===== src/rtl/serial_subtractor.sv =====
// Bit-serial two's-complement subtractor (a - b, LSB first) behind a start/done handshake.
// Optional signed overflow flag is enabled by defining SERIAL_SUB_OVF_EN.
module serial_subtractor #(
    parameter int WIDTH = 8
) (
    input  logic             clk,
    input  logic             rst,
    input  logic             start,
    input  logic [WIDTH-1:0] a,
    input  logic [WIDTH-1:0] b,
    output logic             busy,
    output logic             done,
    output logic [WIDTH-1:0] diff,
    output logic             borrow,
    output logic             ovf
);

    localparam int CW = $clog2(WIDTH + 1);
    localparam logic [CW-1:0] LAST = CW'(WIDTH - 1);

    typedef enum logic [1:0] {
        IDLE,
        RUN,
        DONE
    } state_t;

    state_t           state;
    logic [WIDTH-1:0] a_sh;
    logic [WIDTH-1:0] b_sh;
    logic [WIDTH-1:0] d_sh;
    logic             br;
    logic [CW-1:0]    cnt;

    logic             d_bit;
    logic             br_next;
    logic [WIDTH-1:0] d_next;
    logic             load;

`ifdef SERIAL_SUB_OVF_EN
    logic [1:0]       msb;
`endif

    // Full-subtractor cell on the current LSBs; the new difference bit enters d_sh from the top.
    always_comb begin
        d_bit   = a_sh[0] ^ b_sh[0] ^ br;
        br_next = (~a_sh[0] & b_sh[0]) | (~(a_sh[0] ^ b_sh[0]) & br);
        d_next  = {d_bit, d_sh[WIDTH-1:1]};
        load    = start && ((state == IDLE) || (state == DONE));
    end

    always_ff @(posedge clk or posedge rst) begin
        if (rst) begin
            state  <= IDLE;
            busy   <= 1'b0;
            done   <= 1'b0;
            diff   <= '0;
            borrow <= 1'b0;
            a_sh   <= '0;
            b_sh   <= '0;
            d_sh   <= '0;
            br     <= 1'b0;
            cnt    <= '0;
`ifdef SERIAL_SUB_OVF_EN
            msb    <= 2'b00;
            ovf    <= 1'b0;
`endif
        end else begin
            case (state)
                IDLE: begin
                    done <= 1'b0;
                end
                RUN: begin
                    a_sh <= a_sh >> 1;
                    b_sh <= b_sh >> 1;
                    d_sh <= d_next;
                    br   <= br_next;
                    cnt  <= cnt + CW'(1);
                    if (cnt == LAST) begin
                        diff   <= d_next;
                        borrow <= br_next;
`ifdef SERIAL_SUB_OVF_EN
                        ovf    <= (msb[1] != msb[0]) && (d_bit != msb[1]);
`endif
                        state  <= DONE;
                        busy   <= 1'b0;
                        done   <= 1'b1;
                    end
                end
                DONE: begin
                    done  <= 1'b0;
                    state <= IDLE;
                end
                default: begin
                    state <= IDLE;
                    busy  <= 1'b0;
                    done  <= 1'b0;
                end
            endcase

            // A start in IDLE or DONE overrides the state update above; start in RUN is ignored.
            if (load) begin
                a_sh  <= a;
                b_sh  <= b;
                d_sh  <= '0;
                br    <= 1'b0;
                cnt   <= '0;
`ifdef SERIAL_SUB_OVF_EN
                msb   <= {a[WIDTH-1], b[WIDTH-1]};
`endif
                state <= RUN;
                busy  <= 1'b1;
            end
        end
    end

`ifndef SERIAL_SUB_OVF_EN
    assign ovf = 1'b0;
`endif

endmodule

===== config.mk =====
export PLATFORM = ihp-sg13g2
export DESIGN_NAME = serial_subtractor
export DESIGN_NICKNAME = d
export VERILOG_FILES = /design/src/rtl/serial_subtractor.sv
export SDC_FILE = /design/constraint.sdc
export NUM_CORES = 1
export LEC_CHECK = 0
export ABC_CLOCK_PERIOD_IN_PS = 3000
export BUFFER_PORTS_ARGS = -buffer_cell sg13g2_buf_2
export CAP_MARGIN = 20
export CORE_MARGIN = 17
export CORE_UTILIZATION = 40
export CTS_CLUSTER_DIAMETER = 30
export DETAILED_ROUTE_END_ITERATION = 8
export PLACE_DENSITY = 0.65
export SLEW_MARGIN = 10
export SYNTH_ARGS = -nofsm -noshare
export SYNTH_HDL_FRONTEND = slang
export SYNTH_SLANG_ARGS = --single-unit
export TNS_END_PERCENT = 20

===== constraint.sdc =====
create_clock -name clk -period 3 [get_ports clk]
set_clock_uncertainty 0.15 [all_clocks]
set_input_delay 0.6 -clock clk [delete_from_list [all_inputs] [get_ports clk]]
set_output_delay 0.6 -clock clk [all_outputs]
set_load 0.005 [all_outputs]

## After elaboration in Yosys (flattened, before gate mapping)

Index checks and enable logic that the tools add are counted.

| word-level totals | value |
|---|---|
| register bits after elaboration | 42 |
| logic and storage cells | 51 |

| cells by class | value |
|---|---|
| add/subtract/negate cells | 1 |
| equal/unequal tests | 7 |
| mux-type cells | 18 |
| bitwise gates (word level) | 7 |
| reduce and logical (&&, ||, !) cells | 8 |

Operator list:

| operator | number |
|---|---|
| $mux 8 | 6 |
| $mux 4 | 2 |
| $mux 1 | 6 |
| $reduce_and 2->1 | 3 |
| $add 4x1->4 const B | 1 |
| $eq 4x3->1 const B | 1 |
| $mux 2 | 2 |
| $ne 2x2->1 const B | 2 |
| $pmux 2 s2 | 1 |
| $ne 3x3->1 const B | 1 |
| $and 1x1->1 | 2 |
| $eq 2x1->1 const B | 1 |
| $eq 2x2->1 const B | 1 |
| $logic_not 2->1 | 1 |
| $ne 2x1->1 const B | 1 |
| $not 1->1 | 2 |
| $pmux 1 s2 | 1 |
| $reduce_bool 2->1 | 1 |
| $reduce_or 2->1 | 1 |
| $xor 1x1->1 | 2 |
| $logic_and 1x1->1 | 1 |
| $logic_or 1x1->1 | 1 |
| $or 1x1->1 | 1 |

## Logic depth before layout (Yosys ltp)

Gate-level depths: netlist of the first run.

| depth | value |
|---|---|
| depth after elaboration | 6 |
| depth in mapped cells | 5 |

## Worst setup path before layout of the first run

OpenSTA, ideal clock, no wires.

| path | value |
|---|---|
| path type | input to register |
| start | input port start |
| end | register a_sh[1] |
| library setup time | 0.127 ns |
| data arrival time | 1.040 ns |
| required time | 2.723 ns |
| slack | 1.683 ns |
| cell stages on the path | 5 |
| buffers on the path | 2 |
| cells stage by stage | nor2b_1 -> buf_2 -> buf_2 -> a22oi_1 -> o21ai_1 |

| on the way | value |
|---|---|
| cells in the longest elaborated chain, start to end | 2 |

RTL lines:

| element | line | source |
|---|---|---|
| start, declared | 8 | `input logic start,` |
| $logic_and 1x1->1 (*) | 48 | `load = start && ((state == IDLE) \|\| (state == DONE));` |
| $mux 8 or $reduce_bool 2->1 (tied branches) | -- |  |
| end signal, assigned | 73 | `a_sh <= a_sh >> 1;` |
| end, declared | 28 | `logic [WIDTH-1:0] a_sh;` |

Mark *: on every way between the ends. The rest lies on a longest branch, timed or not.
A chain may end at the register's enable or synchronous reset.

## Worst setup path after layout of the first run

| path | value |
|---|---|
| start | input port start |
| end | register a_sh[6] |

The elaborated chain is that of the path after synthesis.

==> reports/metrics.csv, run 1 <==
metric,value,unit
via_per_inst,6.191,
slew_headroom,0.8787,
worstSetupStartpointType,input pin,
synth_cell_types,28,
cts_buffers,9,
synth_nets,177,
crit_type,in -> reg,
synth_seq_cells,41,
postSynthCellCount,158,
r2r_cells,4,
final_cells,209,
grt_usage,0.05063,
h-tree-depth,3,
die_h,123.1,µm
ys_seq_area_frac,0.6327,
worst_slack,1.567,ns
core_area,7720,µm²
overflow,0,
synthToLayoutAreaGrowth,14.06,%
drcViolationCount,0,
wl_metal2,2.645,mm
yosysWarningCount,1,
drt_iter0_markers,76,
antenna_cells,0,
postLayoutCellArea,3622,µm²
min_path_cells,2,
placement.cell_area,3453,µm²
nNetsFinal,223,
postLayoutCoreUtil,0.4691,
antenna_found_initial,0,
setup_violations,0,
cap_violations,0,
cts_sinks,41,
cts_tree,done,
drive_gt1_frac,0.2105,
cts_hold_buf,0,
antenna_left,0,
hp-class,reg -> reg,
power.leakage,0.2713,µW
avgSynthCellArea,20.10,µm²
critPathCaptureType,register,
place_ws,1.337,ns
critPathArrivalTime,1.37,ns
fmax,697.8,MHz
crit_fanout,7,
path_clk_slew,0.05,ns
clk_latency,0.23,ns
wl_metal3,2.455,mm
drv_fanout,0,
fp.dieW,123.1,µm
postCtsSetupBuffers,0,
hold_viol,0,
outcome,finished clean,
rrSetupSlack,1.67,ns
p_per_area,499.1,nW/µm²
vias,1294,
grt_start_max_net_pins,9,
row_count,23,
clk_path_buf_depth,2,
crit_required,2.94,ns
final_max_slew_viol_count,0,
start_util,0.4113,
io_pins,31,
tap_cells,0,
cts-root-buf,buf_4,
avgRoutedWirePerCell,25.37,µm
first_pass_iters,4,
dp.cells,193,
rsz0062_at_grt,false,
worst_slew_pin_slew,0.3042,ns
portBuffers,29,
grt_pass1_vias,1377,
grt_pass1_wl,8.474,mm
die_area,15150,µm²
dr_wl_metal4,201,µm
gp_congestion,0.4914,
place_hpwl,4.031,mm
cts_resized,0,
wirelength,5.302,mm
ir_drop,2.879,mV
nFillCells,466,
timing.setup.tns,0,ns
syn-cell-area,3175,µm²
finalCriticalPeriod,1.433,ns
fin_crit_sh,0.4777,
state kept, by name, summed over array words and instances, names as in the netlist, 2 cells and up:
signal	count
a_sh	8
b_sh	8
d_sh	7
cnt	4
diff	8
state	2
critical path, stage by stage:
cell and delay, ns:
buf_2 0.07, nor2b_1 0.28, buf_1 0.23, a22oi_1 0.13, o21ai_1 0.07
cell usage in the layout, fill, tap and decap left out:
master    count
dfrbpq_1     41
buf_2        29
inv_1        27
o21ai_1      26
a22oi_1      14
buf_1        14
mux2_1        9
buf_4         9
nand2_1       7
a21o_1        4
nor2_1        4
xnor2_1       3
nand3_1       3
nand2b_2      2
nand2_2       2
nor2b_1       2
a21oi_1       2
and3_1        2
nor2b_2       1
nand2b_1      1
nor3_2        1
nand4_1       1
and2_1        1
nand3b_1      1
xor2_1        1
or3_1         1
tielo         1
cell usage after synthesis:
| master | number | area [µm²] |
|---|---|---|
| buf_2 | 3 | 27.22 |
| and2_1 | 1 | 9.072 |
| nand2_1 | 7 | 50.80 |
| dfrbpq_1 | 41 | 2009 |
| mux2_1 | 9 | 163.3 |
| nor2b_2 | 1 | 12.70 |
| a21o_1 | 4 | 50.80 |
| inv_1 | 20 | 108.9 |
| nand3_1 | 3 | 27.22 |
| buf_8 | 1 | 23.59 |
| nand2b_1 | 1 | 9.072 |
| or3_1 | 1 | 12.70 |
| a22oi_1 | 14 | 151.9 |
| a21oi_1 | 2 | 18.14 |
| and3_1 | 2 | 25.40 |
| nand4_1 | 1 | 10.89 |
| nor3_2 | 1 | 16.33 |
| nand2_2 | 2 | 21.77 |
| xor2_1 | 1 | 14.52 |
| buf_4 | 1 | 14.52 |
| tielo | 1 | 7.258 |
| nand3b_1 | 1 | 12.70 |
| nor2_1 | 4 | 29.03 |
| buf_1 | 3 | 21.77 |
| nand2b_2 | 2 | 29.03 |
| xnor2_1 | 3 | 43.55 |
| o21ai_1 | 26 | 235.9 |
| nor2b_1 | 2 | 18.14 |
kinds of logic after synthesis:
logic type      Yosys count  synth area share
buf+inv                  28           0.06172
mux                       9           0.05144
xor+xnor                  4           0.01829
other cells               1          0.002286
compound gates           46            0.1439
flops                    41            0.6327
simple gates             29           0.08973
report_power, final:
group	internal, µW	total, µW	switching [µW]
registers	1060	1150	90.6
logic	195	417	222
clock network	117	242	124
total	1370	1810	437
stage by stage:
stage / total power [µW] / hold slack, ns
6_report: 1807 / 0.1449
2_1_floorplan: 1431 / 0.1168
3_3_place_gp: 1552 / 0.1334
3_5_place_dp: 1578 / 0.1348
4_1_cts: 1823 / 0.1464
5_1_grt: 1916 / 0.1580
layer usage:
metal	share of wire	global-route usage	up-vias
Metal3	0.46	0.08065	38
Metal4	0.038	0.003399	0
Metal2	0.50	0.1245	589
Metal5	0	0	-
Metal1	-	-	667
final cells by class:
type                       count  area, µm²  area share
inverter                      20      108.9     0.03006
multi-input combinational     88      963.4      0.2660
tie                            1      7.258    0.002004
clock inverter                 7      38.10     0.01052
timing repair buffer          43      364.7      0.1007
clock buffer                   9      130.6     0.03607
sequential                    41       2009      0.5546
path summary, 6_finish.rpt:
kind                           from      end
min reg2reg                 d_sh[1]  d_sh[1]
max                           start  a_sh[6]
max in group asynchronous       rst   cnt[1]
min                         d_sh[1]  d_sh[1]
min in group asynchronous       rst  a_sh[6]
max reg2reg                state[1]  diff[6]
Note: power is estimated with default switching activity, not from simulation.
==> run 2: changes to the inputs <==
--- a/config.mk
+++ b/config.mk
@@ -5,7 +5,8 @@
 export SDC_FILE = /design/constraint.sdc
 export NUM_CORES = 1
 export LEC_CHECK = 0
-export ABC_CLOCK_PERIOD_IN_PS = 3000
+export ABC_AREA = 1
+export ABC_CLOCK_PERIOD_IN_PS = 1400
 export BUFFER_PORTS_ARGS = -buffer_cell sg13g2_buf_2
 export CAP_MARGIN = 20
 export CORE_MARGIN = 17
==> constraint.sdc (replaced) <==
create_clock -name clk -period 1.4 [get_ports clk]
set_clock_uncertainty 0.15 [all_clocks]
set_input_delay 0.28 -clock clk [delete_from_list [all_inputs] [get_ports clk]]
set_output_delay 0.28 -clock clk [all_outputs]
set_load 0.005 [all_outputs]
==> reports/metrics.csv, run 2 <==
metric,value,unit
rsz0062_at_grt,false,
crit_family,buffers and inverters,
synthTopCellsByCount,"nand2_1, dfrbpq_1, inv_1",
mostFrequentLayoutCells,"nand2_1, dfrbpq_1, inv_1",
cts_tree,done,
antenna_cells,0,
via_per_inst,5.292,
portBuffers,29,
worst_slack,0.1842,ns
fin_crit_sh,0.8684,
h-tree-depth,3,
grt_pass1_wl,8.388,mm
wirelength,4.968,mm
synth_cell_types,18,
first_pass_iters,4,
overflow,0,
avgRoutedWirePerCell,20.44,µm
drt_iter0_markers,30,
yosysTopAreaCell,dfrbpq_1,
power,3942,µW
cts_buffers,9,
wl_metal3,2.016,mm
finalCriticalPeriod,1.216,ns
drv_fanout,0,
placement.cell_area,3540,µm²
drive_gt1_frac,0.2099,
outcome,finished clean,
cts_sinks,41,
grt_start_max_net_pins,9,
ir_drop,8.771,mV
crit_type,reg -> reg,
cts-root-buf,buf_4,
antenna_found_initial,0,
p_per_area,1063,nW/µm²
synth_nets,206,
postSynthCellCount,187,
syn-cell-area,3164,µm²
synth.most_common_cell,nand2_1,
die_h,122.9,µm
dr_wl_metal4,36,µm
final_max_slew_viol_count,0,
path_clk_slew,0.04,ns
clk_latency,0.22,ns
path_buf_inv,3,
die_area,15110,µm²
avgSynthCellArea,16.92,µm²
postLayoutCellArea,3709,µm²
postCtsSetupBuffers,0,
wl_metal2,2.914,mm
yosysWarningCount,1,
nNetsFinal,257,
cp_common_cell,buf_1,
hp-class,in -> reg,
fp.dieW,122.9,µm
slowest_delay,0.20,ns
ys_seq_area_frac,0.6349,
tap_cells,0,
critPathArrivalTime,1.16,ns
vias,1286,
core_area,7679,µm²
top_regs,"a_sh (8), b_sh (8), diff (8)",
io_pins,31,
timing.setup.tns,0,ns
grt_pass1_vias,1419,
final_common_cell,nand2_1,
row_count,23,
worst_slew_pin_slew,0.2203,ns
synth_seq_cells,41,
hold_viol,0,
place_ws,0.1472,ns
cts_hold_buf,0,
crit_fanout,8,
fmax,822.5,MHz
grt_usage,0.04933,
critPathCaptureType,register,
cts_resized,0,
synthToLayoutAreaGrowth,17.20,%
path_cells,inv_2 -> nor2_2 -> buf_1 -> buf_1 -> a22oi_1 -> o21ai_1,
gp_congestion,0.4673,
power.leakage,0.2621,µW
drcViolationCount,0,
clk_path_buf_depth,2,
crit_required,1.35,ns
cap_violations,0,
setup_violations,0,
synth-main-ff-cell,dfrbpq_1,
synth_top_area_share,0.6349,
antenna_left,0,
start_util,0.4121,
slew_headroom,0.9122,
place_hpwl,3.813,mm
ys_top_cells_by_area,"dfrbpq_1, nand2_1, o21ai_1, a22oi_1, inv_1",
slowest_stage,dfrbpq_1,
worstSetupStartpointType,register,
## run 2: per-stage QoR
| stage | util | hold WS [ns] | instances |
|---|---|---|---|
| finish | 0.4830 | 0.07581 | 243 |
| CTS | 0.4830 | 0.06741 | 243 |
| global route | 0.4830 | 0.05753 | 243 |
| global placement | 0.4610 | 0.1276 | 227 |
| floorplan | - | 0.1143 | 187 |
| detailed placement | 0.4610 | 0.1272 | 227 |
## run 2: worst min-delay path, cell delays in order
cell,delay [ns]
buf_2,0.06
inv_1,0.03
o21ai_1,0.05
## run 2: kinds of logic (layout without fill, tap and decap cells)
logic type      count (synthesis)  count (layout)  synth area share
compound gates                 42              42            0.1283
buf+inv                        36              92           0.07054
flops                          41              41            0.6349
other cells                     1               1          0.002294
simple gates                   67              67            0.1640
## run 2: power by group
part	switching, µW	internal, µW
Clock	264	251
Combinational	547	389
Sequential	178	2310
## run 2: metal layers
layer,global-route usage,part of all wire,vias up
Metal1,-,-,736
Metal2,0.1315,0.59,543
Metal3,0.07350,0.41,7
Metal4,0,0.0072,0
Metal5,0,0,-
## run 2: path summary, 6_finish.rpt
path                            startpoint      end  slack [ns]  cells after the start
min in group asynchronous              rst  d_sh[2]        0.26                      2
worst min register to register     diff[3]  diff[3]        0.14                      2
worst max register to register    state[0]  a_sh[1]        0.18                      6
worst min-delay path                  a[7]  a_sh[7]        0.08                      3
worst max-delay path              state[0]  a_sh[1]        0.18                      6
max in group asynchronous              rst  b_sh[1]        0.55                      3
## run 2: cell type report
cell class                 count  area (µm²)
fill                         466        3970
multi-input combinational    109       925.3
clock buffer                   9       130.6
inverter                      31       179.6
tie                            1       7.258
timing repair buffer          45       419.1
sequential                    41        2009
clock inverter                 7       38.10
==> run 3: changes to the inputs <==
--- a/config.mk
+++ b/config.mk
@@ -6,14 +6,14 @@
 export NUM_CORES = 1
 export LEC_CHECK = 0
 export ABC_AREA = 1
-export ABC_CLOCK_PERIOD_IN_PS = 1400
+export ABC_CLOCK_PERIOD_IN_PS = 1100
 export BUFFER_PORTS_ARGS = -buffer_cell sg13g2_buf_2
 export CAP_MARGIN = 20
 export CORE_MARGIN = 17
 export CORE_UTILIZATION = 40
 export CTS_CLUSTER_DIAMETER = 30
 export DETAILED_ROUTE_END_ITERATION = 8
-export PLACE_DENSITY = 0.65
+export PLACE_DENSITY = 0.68
 export SLEW_MARGIN = 10
 export SYNTH_ARGS = -nofsm -noshare
 export SYNTH_HDL_FRONTEND = slang
==> constraint.sdc (replaced) <==
create_clock -name clk -period 1.1 [get_ports clk]
set_clock_uncertainty 0.15 [all_clocks]
set_input_delay 0.22 -clock clk [delete_from_list [all_inputs] [get_ports clk]]
set_output_delay 0.22 -clock clk [all_outputs]
set_load 0.005 [all_outputs]
==> reports/metrics.csv, run 3 (same netlist as run 2, synthesis figures left out) <==
metric,value,unit
outcome,finished clean,
slew_headroom,0.9306,
nFillCells,454,
ir_drop,10.10,mV
critPathArrivalTime,0.98,ns
place_hpwl,4.045,mm
cts_tree,done,
top_regs,"a_sh (8), b_sh (8), diff (8)",
drt_iter0_markers,66,
cts-root-buf,buf_4,
drive_gt1_frac,0.2461,
cap_violations,0,
crit_fanout,7,
antenna_left,0,
cp.depth,5,
hold_end,a_sh[7],
final_common_cell,nand2_1,
grt_usage,0.05099,
synthToLayoutAreaGrowth,22.02,%
finalCriticalPeriod,1.030,ns
place_ws,0.02708,ns
grt_start_max_net_pins,9,
power,5221,µW
via_per_inst,5.355,
critPathCaptureType,register,
hp-start,a[7],
path_cells,inv_2 -> nor2_2 -> buf_1 -> a22oi_1 -> o21ai_1,
wirelength,5.355,mm
path_buf_inv,2,
p_per_area,1352,nW/µm²
gp_congestion,0.4600,
clk_path_buf_depth,2,
mostFrequentLayoutCells,"nand2_1, dfrbpq_1, buf_2",
multiInputGateArea,932.6,µm²
portBuffers,29,
grt_pass1_wl,8.524,mm
hp-class,in -> reg,
fmax,970.5,MHz
antenna_cells,0,
min_path_cells,3,
vias,1371,
fin_crit_sh,0.9367,
final_max_slew_viol_count,0,
die_area,15110,µm²
slowest_stage,buf_1,
dr_wl_metal4,169,µm
nNetsFinal,270,
row_count,23,
io_pins,31,
slowest_delay,0.20,ns
rsz0062_at_grt,true,
crit_required,1.05,ns
drv_fanout,0,
die_h,122.9,µm
crit_type,reg -> reg,
wl_metal2,3.064,mm
start_util,0.4121,
placement.cell_area,3612,µm²
setup_violations,0,
postLayoutCellArea,3861,µm²
cts_hold_buf,0,
antenna_found_initial,0,
hold_viol,0,
r2r_cells,5,
wl_metal3,2.121,mm
power.leakage,0.2578,µW
h-tree-depth,3,
tap_cells,0,
timing.setup.tns,0,ns
fp.dieW,122.9,µm
r2r-end,b_sh[1],
clk_latency,0.22,ns
avgRoutedWirePerCell,20.92,µm
postLayoutCoreUtil,0.5028,
seq_area,2010,µm²
core_area,7679,µm²
cts_buffers,9,
worstSetupStartpointType,register,
worst_r2r_startpoint,state[0],
first_pass_iters,4,
rrSetupSlack,0.07,ns
grt_pass1_vias,1408,
crit_family,buffers and inverters,
path_clk_slew,0.05,ns
overflow,0,
cts_sinks,41,
worst_slack,0.06964,ns
drcViolationCount,0,
worst_slew_pin_slew,0.1739,ns
[run 3: cell types whose count changed in the layout (fill, tap and decap cells not counted), moves of 2 or more]
cell / change
buf_2: +7
buf_8: +3
buf_4: -2
nand2_1: -2
nand2_2: +2
buf_1: +5
[run 3: what timing repair did]
action / CTS / global route
setup endpoints to repair: 0 / 21
gates resized for setup: 0 / 12
setup buffers: 0 / 4
endpoints found under the hold margin: 0 / 0
[run 3: worst max path at each step]
stage / from / to / slack (ns)
global placement: start / a_sh[6] / 0.08
finish: state[0] / b_sh[1] / 0.07
global route: state[0] / b_sh[0] / -0.007
detailed placement: state[0] / a_sh[0] / 0.03
floorplan: start / a_sh[0] / 0.1
CTS: state[0] / a_sh[0] / 0.009
[run 3: worst min-delay path: cells and delay by family]
kind                   cells  cell delay [ns]
AO/OA/AOI/OAI              1             0.05
buffers and inverters      2             0.09
[run 3: where the power goes]
part	switching, µW	internal [µW]	total (µW)
registers	223	2940	3160
clock network	350	320	670
logic	764	627	1390
[run 3: area by class of cell]
class | count | area share
Clock inverter | 7 | 0.009868
Multi-Input combinational cell | 109 | 0.2415
Timing Repair Buffer | 58 | 0.1452
Clock buffer | 9 | 0.03383
Sequential cell | 41 | 0.5207
Tie cell | 1 | 0.001880
Inverter | 31 | 0.04699
[run 3: routing by layer]
metal   global-route usage  vias up  part of all wire
Metal5                   0        -                 0
Metal4                   0        0             0.032
Metal3             0.07143       28              0.40
Metal2              0.1420      575              0.57
Metal1                   -      768                 -
[run 3: metrics by stage]
step	hold slack [ns]	std cells
after global routing	0.01283	256
after global placement	0.1267	237
after detailed placement	0.1252	237
after CTS	0.0005622	253
after floorplan	0.1143	187
final	0.01711	256
